`config.mk`:
```
export PLATFORM = asap7
export DESIGN_NAME = unary_add_nch
export DESIGN_NICKNAME = d
export VERILOG_FILES = /design/src/rtl/unary_add_nch.sv
export SDC_FILE = /design/constraint.sdc
export NUM_CORES = 1
export LEC_CHECK = 0
export ABC_CLOCK_PERIOD_IN_PS = 470
export BUFFER_PORTS_ARGS = -buffer_cell BUFx4_ASAP7_75t_R
export CORE_AREA = 1 1 8 8.2
export CORNER = WC
export CTS_BUF_LIST = BUFx8_ASAP7_75t_R
export CTS_CLUSTER_SIZE = 10
export DETAILED_ROUTE_END_ITERATION = 7
export DIE_AREA = 0 0 9 9.2
export GPL_TIMING_DRIVEN = 0
export HOLD_SLACK_MARGIN = 8.0
export PLACE_DENSITY = 0.77
export SLEW_MARGIN = 15
export SYNTH_ARGS = -nofsm -noshare
export SYNTH_HDL_FRONTEND = slang
export SYNTH_SLANG_ARGS = --single-unit
```
`constraint.sdc`:
```
# times in ps, capacitances in fF
create_clock -name clk -period 470 [get_ports clk]
set_input_delay 0 -clock clk [delete_from_list [all_inputs] [get_ports clk]]
set_output_delay 0 -clock clk [all_outputs]
set_load 0.5 [all_outputs]
```
`src/rtl/unary_add_nch.sv`:
```
// Unary-stream accumulator: counts ones on N_CH unary inputs into a WIDTH-bit
// register (wrap or saturate, sticky carry) and replays the total as a unary stream.
module unary_add_nch #(
  parameter int N_CH  = 2,
  parameter int WIDTH = 12,
  parameter bit SAT   = 1'b0
) (
  input  logic             clk,
  input  logic             rst_n,
  input  logic             en,
  input  logic             clr,
  input  logic             read_or_write,
  input  logic [N_CH-1:0]  din,
  output logic             dout,
  output logic             C,
  output logic             done,
  output logic [WIDTH-1:0] count_o
);

  localparam int PCW = $clog2(N_CH + 1);

  typedef enum logic [1:0] {ACC, READ, HOLD} state_t;

  state_t           state;
  logic [WIDTH-1:0] count;
  logic [WIDTH-1:0] rd_cnt;
  logic [PCW-1:0]   pc;
  logic [WIDTH:0]   sum;
  logic             ovf;

  function automatic logic [PCW-1:0] popcount(input logic [N_CH-1:0] v);
    logic [PCW-1:0] n;
    n = '0;
    for (int i = 0; i < N_CH; i++) n = n + PCW'(v[i]);
    return n;
  endfunction

  // Overflowed sums either drop the carry bit or pin to the all-ones value.
  function automatic logic [WIDTH-1:0] wrap_or_sat(input logic [WIDTH:0] s);
    if (SAT && s[WIDTH]) return '1;
    return s[WIDTH-1:0];
  endfunction

  always_comb begin
    pc  = popcount(din);
    sum = {1'b0, count} + (WIDTH+1)'(pc);
    ovf = sum[WIDTH];
  end

  assign count_o = count;

  always_ff @(posedge clk or negedge rst_n) begin
    if (!rst_n) begin
      state  <= ACC;
      count  <= '0;
      rd_cnt <= '0;
      C      <= 1'b0;
      dout   <= 1'b0;
      done   <= 1'b0;
    end else begin
      done <= 1'b0;
      if (en) begin
        // clr touches only the accumulator; a readout in flight keeps its latched length
        if (clr) begin
          count <= '0;
          C     <= 1'b0;
        end
        case (state)
          ACC: begin
            dout <= 1'b0;
            if (read_or_write) begin
              rd_cnt <= count;
              state  <= READ;
            end else if (!clr) begin
              count <= wrap_or_sat(sum);
              if (ovf) C <= 1'b1;
            end
          end
          READ: begin
            if (!read_or_write) begin
              dout   <= 1'b0;
              rd_cnt <= '0;
              state  <= ACC;
            end else if (rd_cnt != '0) begin
              dout   <= 1'b1;
              rd_cnt <= rd_cnt - WIDTH'(1);
            end else begin
              dout  <= 1'b0;
              done  <= 1'b1;
              state <= HOLD;
            end
          end
          HOLD: begin
            dout <= 1'b0;
            if (!read_or_write) state <= ACC;
          end
          default: state <= ACC;
        endcase
      end
    end
  end

endmodule

```
`asap7_excerpts/config.mk`:
```
# From asap7/config.mk (excerpt)
# The design's config.mk overrides what is set with ?=.
export DONT_USE_CELLS          = *x1p*_ASAP7* *xp*_ASAP7*
export DONT_USE_CELLS          += SDF* ICG*
export IO_PLACER_H             ?= M4
export IO_PLACER_V             ?= M5
export PLACE_DENSITY ?= 0.60
export MIN_ROUTING_LAYER       ?= M2
export MIN_CLK_ROUTING_LAYER   ?= M4
export MAX_ROUTING_LAYER       ?= M7
```
`asap7_excerpts/tech.lef`:
```
# From asap7/lef/asap7_tech_1x_201209.lef (excerpt)
LAYER M1
  TYPE ROUTING ;
  DIRECTION VERTICAL ;
  PITCH 0.036 ;
  WIDTH 0.018 ;
END M1
LAYER M2
  TYPE ROUTING ;
  DIRECTION HORIZONTAL ;
  WIDTH 0.018 ;
  PITCH 0.045 0.036 ;
END M2
LAYER M3
  TYPE ROUTING ;
  DIRECTION VERTICAL ;
  PITCH 0.036 ;
  WIDTH 0.018 ;
END M3
LAYER M4
  TYPE ROUTING ;
  DIRECTION HORIZONTAL ;
  PITCH 0.048 ;
  WIDTH 0.024 ;
END M4
LAYER M5
  TYPE ROUTING ;
  DIRECTION VERTICAL ;
  PITCH 0.048 ;
  WIDTH 0.024 ;
END M5
LAYER M6
  TYPE ROUTING ;
  DIRECTION HORIZONTAL ;
  PITCH 0.064 ;
  WIDTH 0.032 ;
END M6
LAYER M7
  TYPE ROUTING ;
  DIRECTION VERTICAL ;
  PITCH 0.064 ;
  WIDTH 0.032 ;
  TYPE ROUTING ;
  DIRECTION VERTICAL ;
END M7
# From asap7/lef/asap7sc7p5t_28_R_1x_220121a.lef (excerpt)
SITE asap7sc7p5t
  CLASS CORE ;
  SIZE 0.054 BY 0.270 ;
END asap7sc7p5t
```
`asap7_excerpts/setRC.tcl`:
```
# From asap7/setRC.tcl (excerpt)
# kohm/um and fF/um, for estimates until the routed wires are extracted.
set_layer_rc -layer M2 -resistance 4.62311E-02 -capacitance 1.84542E-01
set_layer_rc -layer M3 -resistance 3.63251E-02 -capacitance 1.53955E-01
set_layer_rc -layer M4 -resistance 2.03083E-02 -capacitance 1.89434E-01
set_layer_rc -layer M5 -resistance 1.93005E-02 -capacitance 1.71593E-01
set_layer_rc -layer M6 -resistance 1.18619E-02 -capacitance 1.76146E-01
set_layer_rc -layer M7 -resistance 1.25311E-02 -capacitance 1.47030E-01
set_wire_rc -signal -resistance 3.23151E-02 -capacitance 1.73323E-01
set_wire_rc -clock -resistance 5.13971E-02 -capacitance 1.44549E-01
```
`asap7_excerpts/cells.lib`:
```
/* An excerpt, not the whole library; the values are those that the flow read. It holds, for a
   selection of cell families, the type with the most instances after synthesis (run 1). It also
   covers part of the worst setup path after synthesis (run 1). Some of that path's arcs have their
   delay table, in full. Where several tables fit an arc's edges, the slowest sets its delay; tables
   that set no delay on this path are left out. The other tables are samples, cut to their first
   index points. Units and nominal conditions, the same in each file, are given once. Everything
   else is left out. */
/* asap7/lib/NLDM/asap7sc7p5t_INVBUF_RVT_SS_nldm_220122.lib.gz */
library (asap7sc7p5t_INVBUF_RVT_SS_nldm_211120) {
  delay_model : table_lookup;
  capacitive_load_unit (1,ff);
  leakage_power_unit : "1pW";
  time_unit : "1ps";
  voltage_unit : "1V";
  nom_temperature : 100;
  nom_voltage : 0.63;
  operating_conditions (PVT_0P63V_100C) {
    process : 1;
    temperature : 100;
    voltage : 0.63;
  }
  cell (INVx1_ASAP7_75t_R) {
    area : 0.04374;
    leakage_power () {
      value : 707.158;
    }
    pin (Y) {
      direction : output;
      function : "!A";
      max_capacitance : 46.08;
    }
    pin (A) {
      direction : input;
      capacitance : 0.578766;
    }
  }
}
/* asap7/lib/NLDM/asap7sc7p5t_SEQ_RVT_SS_nldm_220123.lib */
library (asap7sc7p5t_SEQ_RVT_SS_nldm_220123) {
  power_lut_template (passive_power_template_7x1) {
    variable_1 : input_transition_time;
  }
  cell (DFFASRHQNx1_ASAP7_75t_R) {
    area : 0.37908;
    leakage_power () {
      value : 4004.39;
    }
    pin (QN) {
      direction : output;
      function : "IQN";
      max_capacitance : 46.08;
    }
    pin (CLK) {
      direction : input;
      capacitance : 0.433982;
      internal_power () {
        when : "(!D * !RESETN * !SETN * !QN)";
        rise_power (passive_power_template_7x1) {
          index_1 ("5, 10, 20");
          values ( \
            "0.212268, 0.210696, 0.208206" \
          );
        }
      }
    }
    pin (D) {
      direction : input;
      capacitance : 0.527811;
    }
    pin (RESETN) {
      direction : input;
      capacitance : 0.704025;
    }
    pin (SETN) {
      direction : input;
      capacitance : 1.02641;
    }
    ff (IQN,IQNN) {
      clear : "!SETN";
      clocked_on : "CLK";
      next_state : "!D";
      preset : "!RESETN";
    }
  }
}
/* asap7/lib/NLDM/asap7sc7p5t_SIMPLE_RVT_SS_nldm_211120.lib.gz */
library (asap7sc7p5t_SIMPLE_RVT_SS_nldm_211120) {
  lu_table_template (delay_template_7x7_x1) {
    variable_1 : input_net_transition;
    variable_2 : total_output_net_capacitance;
  }
  cell (AND3x1_ASAP7_75t_R) {
    area : 0.08748;
    leakage_power () {
      value : 1507.8;
    }
    pin (Y) {
      direction : output;
      function : "(A * B * C)";
      max_capacitance : 46.08;
    }
    pin (A) {
      direction : input;
      capacitance : 0.548668;
    }
    pin (B) {
      direction : input;
      capacitance : 0.511133;
    }
    pin (C) {
      direction : input;
      capacitance : 0.510343;
    }
  }
  cell (FAx1_ASAP7_75t_R) {
    area : 0.20412;
    pin (CON) {
      direction : output;
      function : "(!A * !B) + (!A * !CI) + (!B * !CI)";
      max_capacitance : 46.08;
      timing () {
        related_pin : "CI";
        timing_sense : negative_unate;
        timing_type : combinational;
        when : "(!A * B)";
        cell_rise (delay_template_7x7_x1) {
          index_1 ("5, 10, 20, 40, 80, 160, 320");
          index_2 ("0.72, 1.44, 2.88, 5.76, 11.52, 23.04, 46.08");
          values ( \
            "27.9516, 37.3704, 55.892, 92.704, 166.124, 312.832, 606.115", \
            "29.31, 38.8267, 57.3897, 94.336, 167.778, 314.371, 607.774", \
            "32.0129, 41.5366, 60.1928, 97.097, 170.549, 317.345, 610.632", \
            "38.159, 47.5405, 66.3862, 103.154, 176.615, 323.43, 616.578", \
            "48.9991, 60.1423, 78.7871, 115.905, 189.378, 335.944, 628.896", \
            "62.8874, 77.562, 102.234, 142.413, 215.432, 362.049, 653.64", \
            "81.2644, 100.136, 133.055, 185.991, 268.186, 413.807, 706.208" \
          );
        }
      }
    }
    pin (SN) {
      direction : output;
      function : "(A * B * !CI) + (A * !B * CI) + (!A * B * CI) + (!A * !B * !CI)";
      max_capacitance : 46.08;
    }
    pin (A) {
      direction : input;
      capacitance : 1.68142;
    }
    pin (B) {
      direction : input;
      capacitance : 1.83977;
    }
    pin (CI) {
      direction : input;
      capacitance : 1.3961;
    }
  }
  cell (OR5x1_ASAP7_75t_R) {
    area : 0.11664;
    pin (Y) {
      direction : output;
      function : "(A) + (B) + (C) + (D) + (E)";
      max_capacitance : 46.08;
      timing () {
        related_pin : "C";
        timing_sense : positive_unate;
        timing_type : combinational;
        cell_fall (delay_template_7x7_x1) {
          index_1 ("5, 10, 20, 40, 80, 160, 320");
          index_2 ("0.72, 1.44, 2.88, 5.76, 11.52, 23.04, 46.08");
          values ( \
            "67.2311, 74.3255, 85.5181, 103.583, 134.48, 191.606, 303.324", \
            "68.2751, 75.3588, 86.5638, 104.606, 135.54, 192.641, 304.344", \
            "70.1291, 77.1945, 88.3659, 106.487, 137.389, 194.478, 306.2", \
            "73.5133, 80.5999, 91.7795, 109.844, 140.758, 197.896, 309.604", \
            "80.0134, 87.1486, 98.3086, 116.329, 147.309, 204.452, 316.158", \
            "89.2119, 96.6654, 108.36, 126.848, 158.507, 215.865, 327.598", \
            "103.04, 110.902, 123.088, 142.452, 174.522, 232.659, 344.902" \
          );
        }
      }
    }
    pin (A) {
      direction : input;
      capacitance : 0.483058;
    }
    pin (B) {
      direction : input;
      capacitance : 0.434739;
    }
    pin (C) {
      direction : input;
      capacitance : 0.433194;
    }
    pin (D) {
      direction : input;
      capacitance : 0.434474;
    }
    pin (E) {
      direction : input;
      capacitance : 0.47167;
    }
  }
}
```
**The excerpt's cells in the synthesized netlist (run 1)**

Cells by type:

| cell | number | total area (µm²) |
|---|---|---|
| INVx1 | 31 | 1.356 |
| DFFASRHQNx1 | 29 | 10.993 |
| AND3x1 | 15 | 1.312 |
| FAx1 | 1 | 0.204 |
| OR5x1 | 1 | 0.117 |
| types not in the excerpt (29) | 108 | 11.256 |
| total | 185 | 25.238 |

**Cell delays on the worst setup path before layout (run 1)**

OpenSTA, ideal clock, no wires.

- Kind: reg2reg
- Launch clock arrival: 0.0 ps

Arc by arc:

| cell | timing arc | edges | input slew (ps) | load (fF) | arc delay (ps) |
|---|---|---|---|---|---|
| DFFASRHQNx1 | CLK -> QN | rise -> fall | 0.0 | 2.87 | 101.9 |
| FAx1 | CI -> CON | fall -> rise | 60.0 | 0.58 | 41.6 |
| INVx1 | A -> Y | rise -> fall | 61.0 | 1.45 | 28.2 |
| OR5x1 | C -> Y | fall -> fall | 29.5 | 1.12 | 75.6 |
| BUFx6f | A -> Y | fall -> fall | 30.8 | 4.74 | 34.7 |
| OR3x1 | A -> Y | fall -> fall | 15.7 | 3.47 | 60.0 |
| OR4x1 | D -> Y | fall -> fall | 45.3 | 1.17 | 67.6 |
| OAI21x1 | B -> Y | fall -> rise | 27.9 | 0.53 | 13.9 |

- Arrival: 423.4 ps
- Required time: 430.8 ps
- Setup slack: 7.4 ps

==> results.toml, run 1 <==
[finish]
layout-drive-gt1-share = 0.2760
stdcell_count = 302
fin_nets = 257
n_fill_cell = 288
antennaDiodeCount = 0
area_growth_pct = 25.94

[grt]
first_global_vias = 1818
grt.overflow.total = 0
grt_pass1_wl_um = 807
gr-usage-all-layers = 0.07624
grt_start_max_net_pins = 30

[timing]
hold_viol = 0
fmax_mhz = 2159
final-max-slew-violation-count = 0
rsz0062_at_grt = "yes"
finalCritPeriodShare = 0.9853
setup_viol = 0
tightest_slew_ps = 192.4
fin_skew_ps = 2.656
fin_crit_ps = 463.1
slew_headroom = 0.3989
setup_ws_ps = 6.887

[critical_path]
worstPathRequired_ps = 503
crit_buf_inv = 2
worstPathCellList = "FAx1, INVx1, OR5x1, BUFx6f, OR4x1, OR3x1, AOI22x1"
max_stage_delay_ps = 104
worstPathArrival_ps = 496
r2r_slack_ps = 7
critPathTopFamily = "simple AND/OR/NAND/NOR gates"
slowest_stage = "DFFASRHQNx1"
cp-start-kind = "register"
critPathKind = "reg2reg"
worst_setup_path_end_kind = "register"
cp_max_fo = 8

[cts]
worstSkewPairLatency_ps = 66
clk_pin_slew_ps = 20
clkSinkCount = 29
cts_root_buffer = "BUFx8"
cts_buffers = 5
clockBufferDepth = 2
htree_levels = 2
ctsResizeCount = 0
cts_tree = "built"

[synth]
ys_seq_elements = 29
syn-cell-area_um2 = 25.24
synthCells = 185
synth.distinct_cells = 34
synth_top_cell_area_share = 0.4356
avgSynthCellArea_um2 = 0.1364
synth_warnings = 1
synth_top_area_cell = "DFFASRHQNx1"
synth.most_common_cell = "INVx1"
yosys-top-cells-count = "31 x INVx1, 29 x DFFASRHQNx1, 15 x AND3x1"
ys_seq_area_frac = 0.4356
yosys-top-cells-area = "DFFASRHQNx1 44%, INVx1 5.4%, AND3x1 5.2%"
synthFlopType = "DFFASRHQNx1"
async_flop_share = 1.000

[floorplan]
die_area_um2 = 82.80
io_pins = 22
start_util = 0.5161
die_w_um = 9
rows = 26
core-area_um2 = 48.90
dieHeight_um = 9.200

[detailed_routing]
avgRoutedWirePerCell_um = 1.576
drc_errors = 0
vias = 1943
final_antenna_net_count = 0
dr.first_iter.drc_count = 32
drtPass1Iterations = 3
viasPerCell = 6.434
wl_um = 476

[status]
outcome = "completed"

[power_and_ir_drop]
sequentialPowerShare = 0.305
cellInternalPower_mw = 0.1430
clock_power_share = 0.210
p_per_area_nw_per_um2 = 7397
p_leak_nw = 356.5
swShare = 0.3902
netSwitchingPower_mw = 0.09175
ir_drop_mv = 1.718
total_power_mw = 0.2351
combinationalPowerShare = 0.485

[placed_design]
dp_slack_ps = -12.24
dp.cells = 285
dp_hpwl_um = 352.2
gp_congestion = 0.5084
io_buffers = 20

[run]
cap_violations = 0

[min_path]
holdCritPathClass = "in2reg"
cell usage in the layout, fill, tap and decap left out, drive strengths merged, types with 6 or more instances in the layout:
cell and n:
DFFASRHQN 29, OAI21 10, AO32 11, TIEHI 29
BUF 47, AND3 16, AO21 10, AND2 6
INV 35, NAND2 10, OR3 11
path summary, 6_finish.rpt:
kind / from / end / cells after the start
min in group asynchronous: rst_n / rd_cnt[2] / 3
max in group asynchronous: rst_n / count_o[11] / 3
max reg2reg: count_o[0] / C / 7
min reg2reg: rd_cnt[3] / rd_cnt[3] / 1
min: clr / C / 4
max: count_o[0] / C / 7
per-layer routing:
| layer | wire length (um) | vias up | track usage |
|---|---|---|---|
| M7 | 0 | - | 0 |
| M6 | 0 | 0 | 0 |
| M5 | 14 | 0 | 0.02439 |
| M4 | 41 | 20 | 0.02194 |
| M3 | 249 | 113 | 0.1530 |
| M2 | 171 | 1077 | 0.1730 |
| M1 | - | 733 | - |
registers in the layout, summed over array words and instances, names as in the netlist:
register  count
done          1
rd_cnt       12
count_o      12
C             1
dout          1
state         2
layout make-up:
class / instances / area, um^2 / share of cell area
timing repair buffer: 29 / 2.770 / 0.08716
buffer: 13 / 1.225 / 0.03853
tap: 52 / 1.516 / 0.04771
multi-input combinational: 110 / 11.56 / 0.3638
sequential: 29 / 10.99 / 0.3459
inverter: 32 / 1.414 / 0.04450
clock buffer: 5 / 0.8748 / 0.02752
tie: 29 / 1.268 / 0.03991
clock inverter: 3 / 0.1604 / 0.005046
per-stage QoR:
stage	utilization	cell area, um^2	hold WS, ps	setup TNS (ps)
finish	0.6500	31.78	9.919	0
CTS	0.6485	31.71	10.04	0
global placement	0.6139	30.02	19.32	-20.27
detailed placement	0.6139	30.02	20.76	-22.02
global route	0.6500	31.78	11.85	-6.300
floorplan	-	26.46	-28.25	0
what timing repair did:
action	CTS	global route
setup buffers	2	1
gates cloned	0	0
pin swaps	1	0
endpoints found under the setup margin	2	2
hold buffers	6	0
hold endpoints to repair	35	0
worst min-delay path: stages:
cell and delay [ps]:
BUFx2 19, BUFx4 32, BUFx2 30, AOI22x1 15
power by group through the flow:
stage | registers (mW) | clock network [mW] | logic [mW]
after floorplan | 0.0707 | 0 | 0.0944
after global placement | 0.0726 | 0 | 0.110
after detailed placement | 0.0729 | 0 | 0.111
after CTS | 0.0717 | 0.0502 | 0.113
after global routing | 0.0728 | 0.0519 | 0.120
final | 0.0718 | 0.0494 | 0.114
kinds of logic after synthesis:
family / after synthesis / share of synthesized area
and+or+nand+nor: 55 / 0.1993
xor gates and xnor gates: 3 / 0.01964
DFF: 29 / 0.4356
adders and majority gates: 1 / 0.008088
buffers and inverters: 45 / 0.1046
AOI/OAI and AO/OA: 51 / 0.2311
other: 1 / 0.001733
(Power assumes the default switching activity.)
==> run 2, diff against run 1 <==
REMOVE_ABC_BUFFERS = 1   (was unset)
==> run 2 against run 1 <==
  * First-iteration DRC count increased by 140%
  * Power decreased by 2.3%
  * Sequential share of layout area increased by 1.1 points
  * Clock power increased by 7.7%
  * Worst hold slack improved by 8.5 ps
  * Non-clock buffer count decreased by 10
  * Global-route usage decreased by 0.12 points
  * Via count decreased by 4.7%
  * Largest cell class unchanged
==> results.toml, run 2 (synthesis results as in run 1) <==
[status]
outcome = "completed"

[critical_path]
cp-start-kind = "register"
critPathKind = "reg2reg"
cp_max_fo = 5
r2r-start = "count_o[0]"
worstPathCellList = "FAx1, INVx1, OR5x1, BUFx2, OR2x4, NAND2x1, AND3x1"
slowest_stage = "DFFASRHQNx1"
max_stage_delay_ps = 102
worstPathRequired_ps = 504
worstPathArrival_ps = 493
worst_setup_path_end_kind = "register"
startpoint = "count_o[0]"

[timing]
fin_crit_ps = 458.0
fin_skew_ps = 2.110
hold_viol = 0
final-max-slew-violation-count = 0
holdWs_ps = 18.47
tightest_slew_ps = 192.3
fmax_mhz = 2183
slew_headroom = 0.3990
rsz0062_at_grt = "no"
setup_viol = 0
finalCritPeriodShare = 0.9745
finalSetupTns_ps = 0
setup_ws_ps = 11.97

[placed_design]
dp_slack_ps = -19.98
gp_congestion = 0.5180
dp_hpwl_um = 331.5
post_dp_cell_area_um2 = 28.90
io_buffers = 21
dp.cells = 273

[cts]
clk_pin_slew_ps = 19
cts_tree = "built"
clkSinkCount = 29
worstSkewPairLatency_ps = 65
htree_levels = 2
cts_root_buffer = "BUFx8"
cts_buffers = 5
clockBufferDepth = 2

[power_and_ir_drop]
netSwitchingPower_mw = 0.08851
cellInternalPower_mw = 0.1409
ir_drop_mv = 2.065
clock_power_share = 0.232
combinationalPowerShare = 0.449
swShare = 0.3853
p_leak_nw = 335.8
p_per_area_nw_per_um2 = 7453
sequentialPowerShare = 0.319

[grt]
grt_pass1_wl_um = 789
gr-usage-all-layers = 0.07500
grt_start_max_net_pins = 30
first_global_vias = 1730
grt.overflow.total = 0

[finish]
fin_nets = 247
final_area_um2 = 30.82
area_growth_pct = 22.13
final_cell_mix = "32 x INVx1, 29 x DFFASRHQNx1, 29 x TIEHIx1, 21 x BUFx4, 14 x AND3x1"
final_common_cell = "INVx1"
multi_input_area_um2 = 11.58
layout-drive-gt1-share = 0.2469
regArea_um2 = 10.99
antennaDiodeCount = 0
n_fill_cell = 294
stdcell_count = 291

[floorplan]
rows = 26
die_area_um2 = 82.80
io_pins = 22
die_w_um = 9
dieHeight_um = 9.200
start_util = 0.5161
core-area_um2 = 48.90

[detailed_routing]
avgRoutedWirePerCell_um = 1.615
final_antenna_net_count = 0
drc_errors = 0
vias = 1852
viasPerCell = 6.364
wl_um = 470
dr.first_iter.drc_count = 78
drtPass1Iterations = 3

[min_path]
worstHoldStart = "en"
holdCritPathClass = "in2reg"

[run]
cap_violations = 0
==> run 2: through the flow <==
step	power (mW)	utilization
detailed placement	0.1743	0.5909
global placement	0.1728	0.5909
floorplan	0.1559	-
finish	0.2297	0.6303
CTS	0.2295	0.6285
global route	0.2391	0.6303
==> run 2: layer usage <==
| metal | wire, um | global-route usage |
|---|---|---|
| M2 | 175 | 0.1696 |
| M3 | 237 | 0.1481 |
| M4 | 45 | 0.02755 |
| M5 | 11 | 0.02185 |
| M6 | 0 | 0 |
| M7 | 0 | 0 |
==> run 2: final cells by class <==
class / instances / share of cell area
clock inverters: 1 / 0.001419
inverters: 32 / 0.04588
repair buffers: 32 / 0.09603
well taps: 52 / 0.04920
multi-input cells: 110 / 0.3756
tie cells: 29 / 0.04115
flip-flops and latches: 29 / 0.3567
clock buffers: 6 / 0.03406
==> run 2: worst max-delay path: cells and delay by family, from the launching register on <==
kind                       cells  cell delay (ps)
adders and majority gates      1               41
buffers and inverters          2               74
DFF                            1              102
and+or+nand+nor                4              210
==> run 2: power groups by stage <==
stage / Clock [mW] / Combinational (mW) / Sequential (mW)
6_report: 0.0532 / 0.103 / 0.0733
3_3_place_gp: 0 / 0.0987 / 0.0741
5_1_grt: 0.0555 / 0.109 / 0.0743
2_1_floorplan: 0 / 0.0838 / 0.0722
3_5_place_dp: 0 / 0.100 / 0.0742
4_1_cts: 0.0537 / 0.103 / 0.0732
==> run 2: repair_timing <==
| item | CTS | global route |
|---|---|---|
| setup buffers | 3 | 1 |
| gates resized for setup | 1 | 0 |
| hold buffers | 7 | 0 |
| pin swaps | 1 | 1 |
| setup endpoints to repair | 5 | 2 |
| hold endpoints to repair | 35 | 0 |
| cloned | 0 | 0 |
==> run 2: final timing paths <==
| kind | cells past startpoint | end | slack, ps |
|---|---|---|---|
| max in group asynchronous | 3 | rd_cnt[1] | 405 |
| min in group asynchronous | 3 | count_o[8] | 24 |
| worst max register to register | 7 | count_o[4] | 12 |
| worst min-delay path | 3 | done | 18 |
| worst min register to register | 1 | rd_cnt[3] | 85 |
| worst max-delay path | 7 | count_o[4] | 12 |
==> run 3, diff against run 2 <==
RECOVER_POWER = 100   (was unset)
==> run 3 against run 2 <==
  * Maximum frequency about the same
  * Sequential share of layout area is essentially flat
  * Final cell count unchanged
  * Worst setup slack is essentially flat
  * Wire length is the same
  * Worst hold slack stayed put
  * Combinational power is essentially flat
  * Register-to-register slack about the same
  * Sequential cell count is the same
  * Clock power hardly changed
  * Sequential power hardly changed
  * Critical path type unchanged
  * Critical endpoint unchanged
  * Largest cell class unchanged
==> results.toml, run 3 (synthesis results as in run 1) <==
[finish]
fin_util = 0.6300
layout-drive-gt1-share = 0.2469
stdcell_count = 291
final_area_um2 = 30.81
n_fill_cell = 295
fin_nets = 247
final_common_cell = "INVx1"
final_cell_mix = "32 x INVx1, 29 x DFFASRHQNx1, 29 x TIEHIx1, 21 x BUFx4, 14 x AND3x1"
area_growth_pct = 22.07
antennaDiodeCount = 0

[timing]
rsz0062_at_grt = "no"
hold_viol = 0
setup_ws_ps = 11.97
tightest_slew_ps = 192.3
final-max-slew-violation-count = 0
fin_skew_ps = 2.110
slew_headroom = 0.3990
fmax_mhz = 2183
setup_viol = 0
finalSetupTns_ps = 0
finalCritPeriodShare = 0.9745
fin_crit_ps = 458.0

[power_and_ir_drop]
p_per_area_nw_per_um2 = 7456
ir_drop_mv = 2.065
p_leak_nw = 335.0

[placed_design]
post_dp_cell_area_um2 = 28.90
dp.cells = 273
gp_congestion = 0.5180
io_buffers = 21
dp_slack_ps = -19.98
dp_hpwl_um = 331.5

[critical_path]
r2r_cells = 7
critPathTopFamily = "simple AND/OR/NAND/NOR gates"
worstPathCellList = "FAx1, INVx1, OR5x1, BUFx2, OR2x4, NAND2x1, AND3x1"
worstPathRequired_ps = 504
cp_max_fo = 5
max_stage_delay_ps = 102
startpoint = "count_o[0]"
slowest_stage = "DFFASRHQNx1"
r2r-start = "count_o[0]"
worst_setup_path_end_kind = "register"
cp-start-kind = "register"
critPathKind = "reg2reg"
worstPathArrival_ps = 493
crit_cells = 7
crit_buf_inv = 2

[floorplan]
start_util = 0.5161
die_area_um2 = 82.80
die_w_um = 9
rows = 26
dieHeight_um = 9.200
core-area_um2 = 48.90
io_pins = 22

[cts]
htree_levels = 2
cts_tree = "built"
clk_pin_slew_ps = 19
clockBufferDepth = 2
worstSkewPairLatency_ps = 65
clkSinkCount = 29
cts_root_buffer = "BUFx8"
cts_buffers = 5

[detailed_routing]
avgRoutedWirePerCell_um = 1.615
final_antenna_net_count = 0
vias = 1852
drc_errors = 0
wl_um = 470
drtPass1Iterations = 3
dr.first_iter.drc_count = 80
viasPerCell = 6.364

[status]
outcome = "completed"

[grt]
gr-usage-all-layers = 0.07500
grt.overflow.total = 0
grt_start_max_net_pins = 30
first_global_vias = 1730
grt_pass1_wl_um = 789

[run]
cap_violations = 0

[min_path]
worstHoldStart = "en"
whs_path_depth = 3
holdCritPathClass = "in2reg"
==> run 3: cell types whose count changed in the layout (fill, tap and decap cells not counted) <==
cell / delta
BUFx3: -1
BUFx2: +1
==> run 3: worst register-to-register path: cells and delay by family (launching register included) <==
family / cells / stage delay (ps)
fa+ha+maj: 1 / 41
buf+inv: 2 / 74
flops: 1 / 102
simple gates: 4 / 211
==> run 3: cell type report <==
class | count | area [um^2] | share of cell area
Multi-Input combinational cell | 110 | 11.58 | 0.3758
Tie cell | 29 | 1.268 | 0.04117
Clock inverter | 1 | 0.04374 | 0.001420
Sequential cell | 29 | 10.99 | 0.3568
Inverter | 32 | 1.414 | 0.04591
Timing Repair Buffer | 32 | 2.945 | 0.09560
Clock buffer | 6 | 1.050 | 0.03407
Tap cell | 52 | 1.516 | 0.04922
==> run 3: final timing paths <==
kind,slack (ps),end
worst max-delay path,12,count_o[4]
worst min-delay path,18,done
worst max register to register,12,count_o[4]
worst min register to register,85,rd_cnt[3]
max in group asynchronous,405,rd_cnt[1]
min in group asynchronous,24,count_o[8]
==> run 3: stage by stage <==
| step | hold slack (ps) | total power, mW |
|---|---|---|
| after floorplan | -28.25 | 0.1559 |
| after global placement | 28.13 | 0.1728 |
| after detailed placement | 28.13 | 0.1743 |
| after CTS | 16.87 | 0.2295 |
| after global routing | 19.96 | 0.2391 |
| final | 18.47 | 0.2297 |
==> run 3: layer usage <==
layer	share of wire	vias to the layer above	global-route usage	wire (um)
M7	0	-	0	0
M6	0	0	0	0
M5	0.023	0	0.02185	11
M4	0.098	16	0.02755	46
M3	0.50	115	0.1481	237
M2	0.37	1008	0.1696	174
M1	-	713	-	-
==> run 3: report_power, final <==
group          switching, mW  total, mW  internal [mW]  leakage (nW)
Sequential            0.0151     0.0733         0.0582          55.0
Clock                 0.0191     0.0532         0.0341          20.2
Combinational         0.0543      0.103         0.0486           260
==> run 3: what timing repair did <==
item / in CTS / in global routing
endpoints found under the setup margin: 5 / 2
hold buffers: 7 / 0
gates resized for setup: 1 / 0
endpoints found under the hold margin: 35 / 0
setup buffers: 3 / 1
pin swaps: 1 / 1
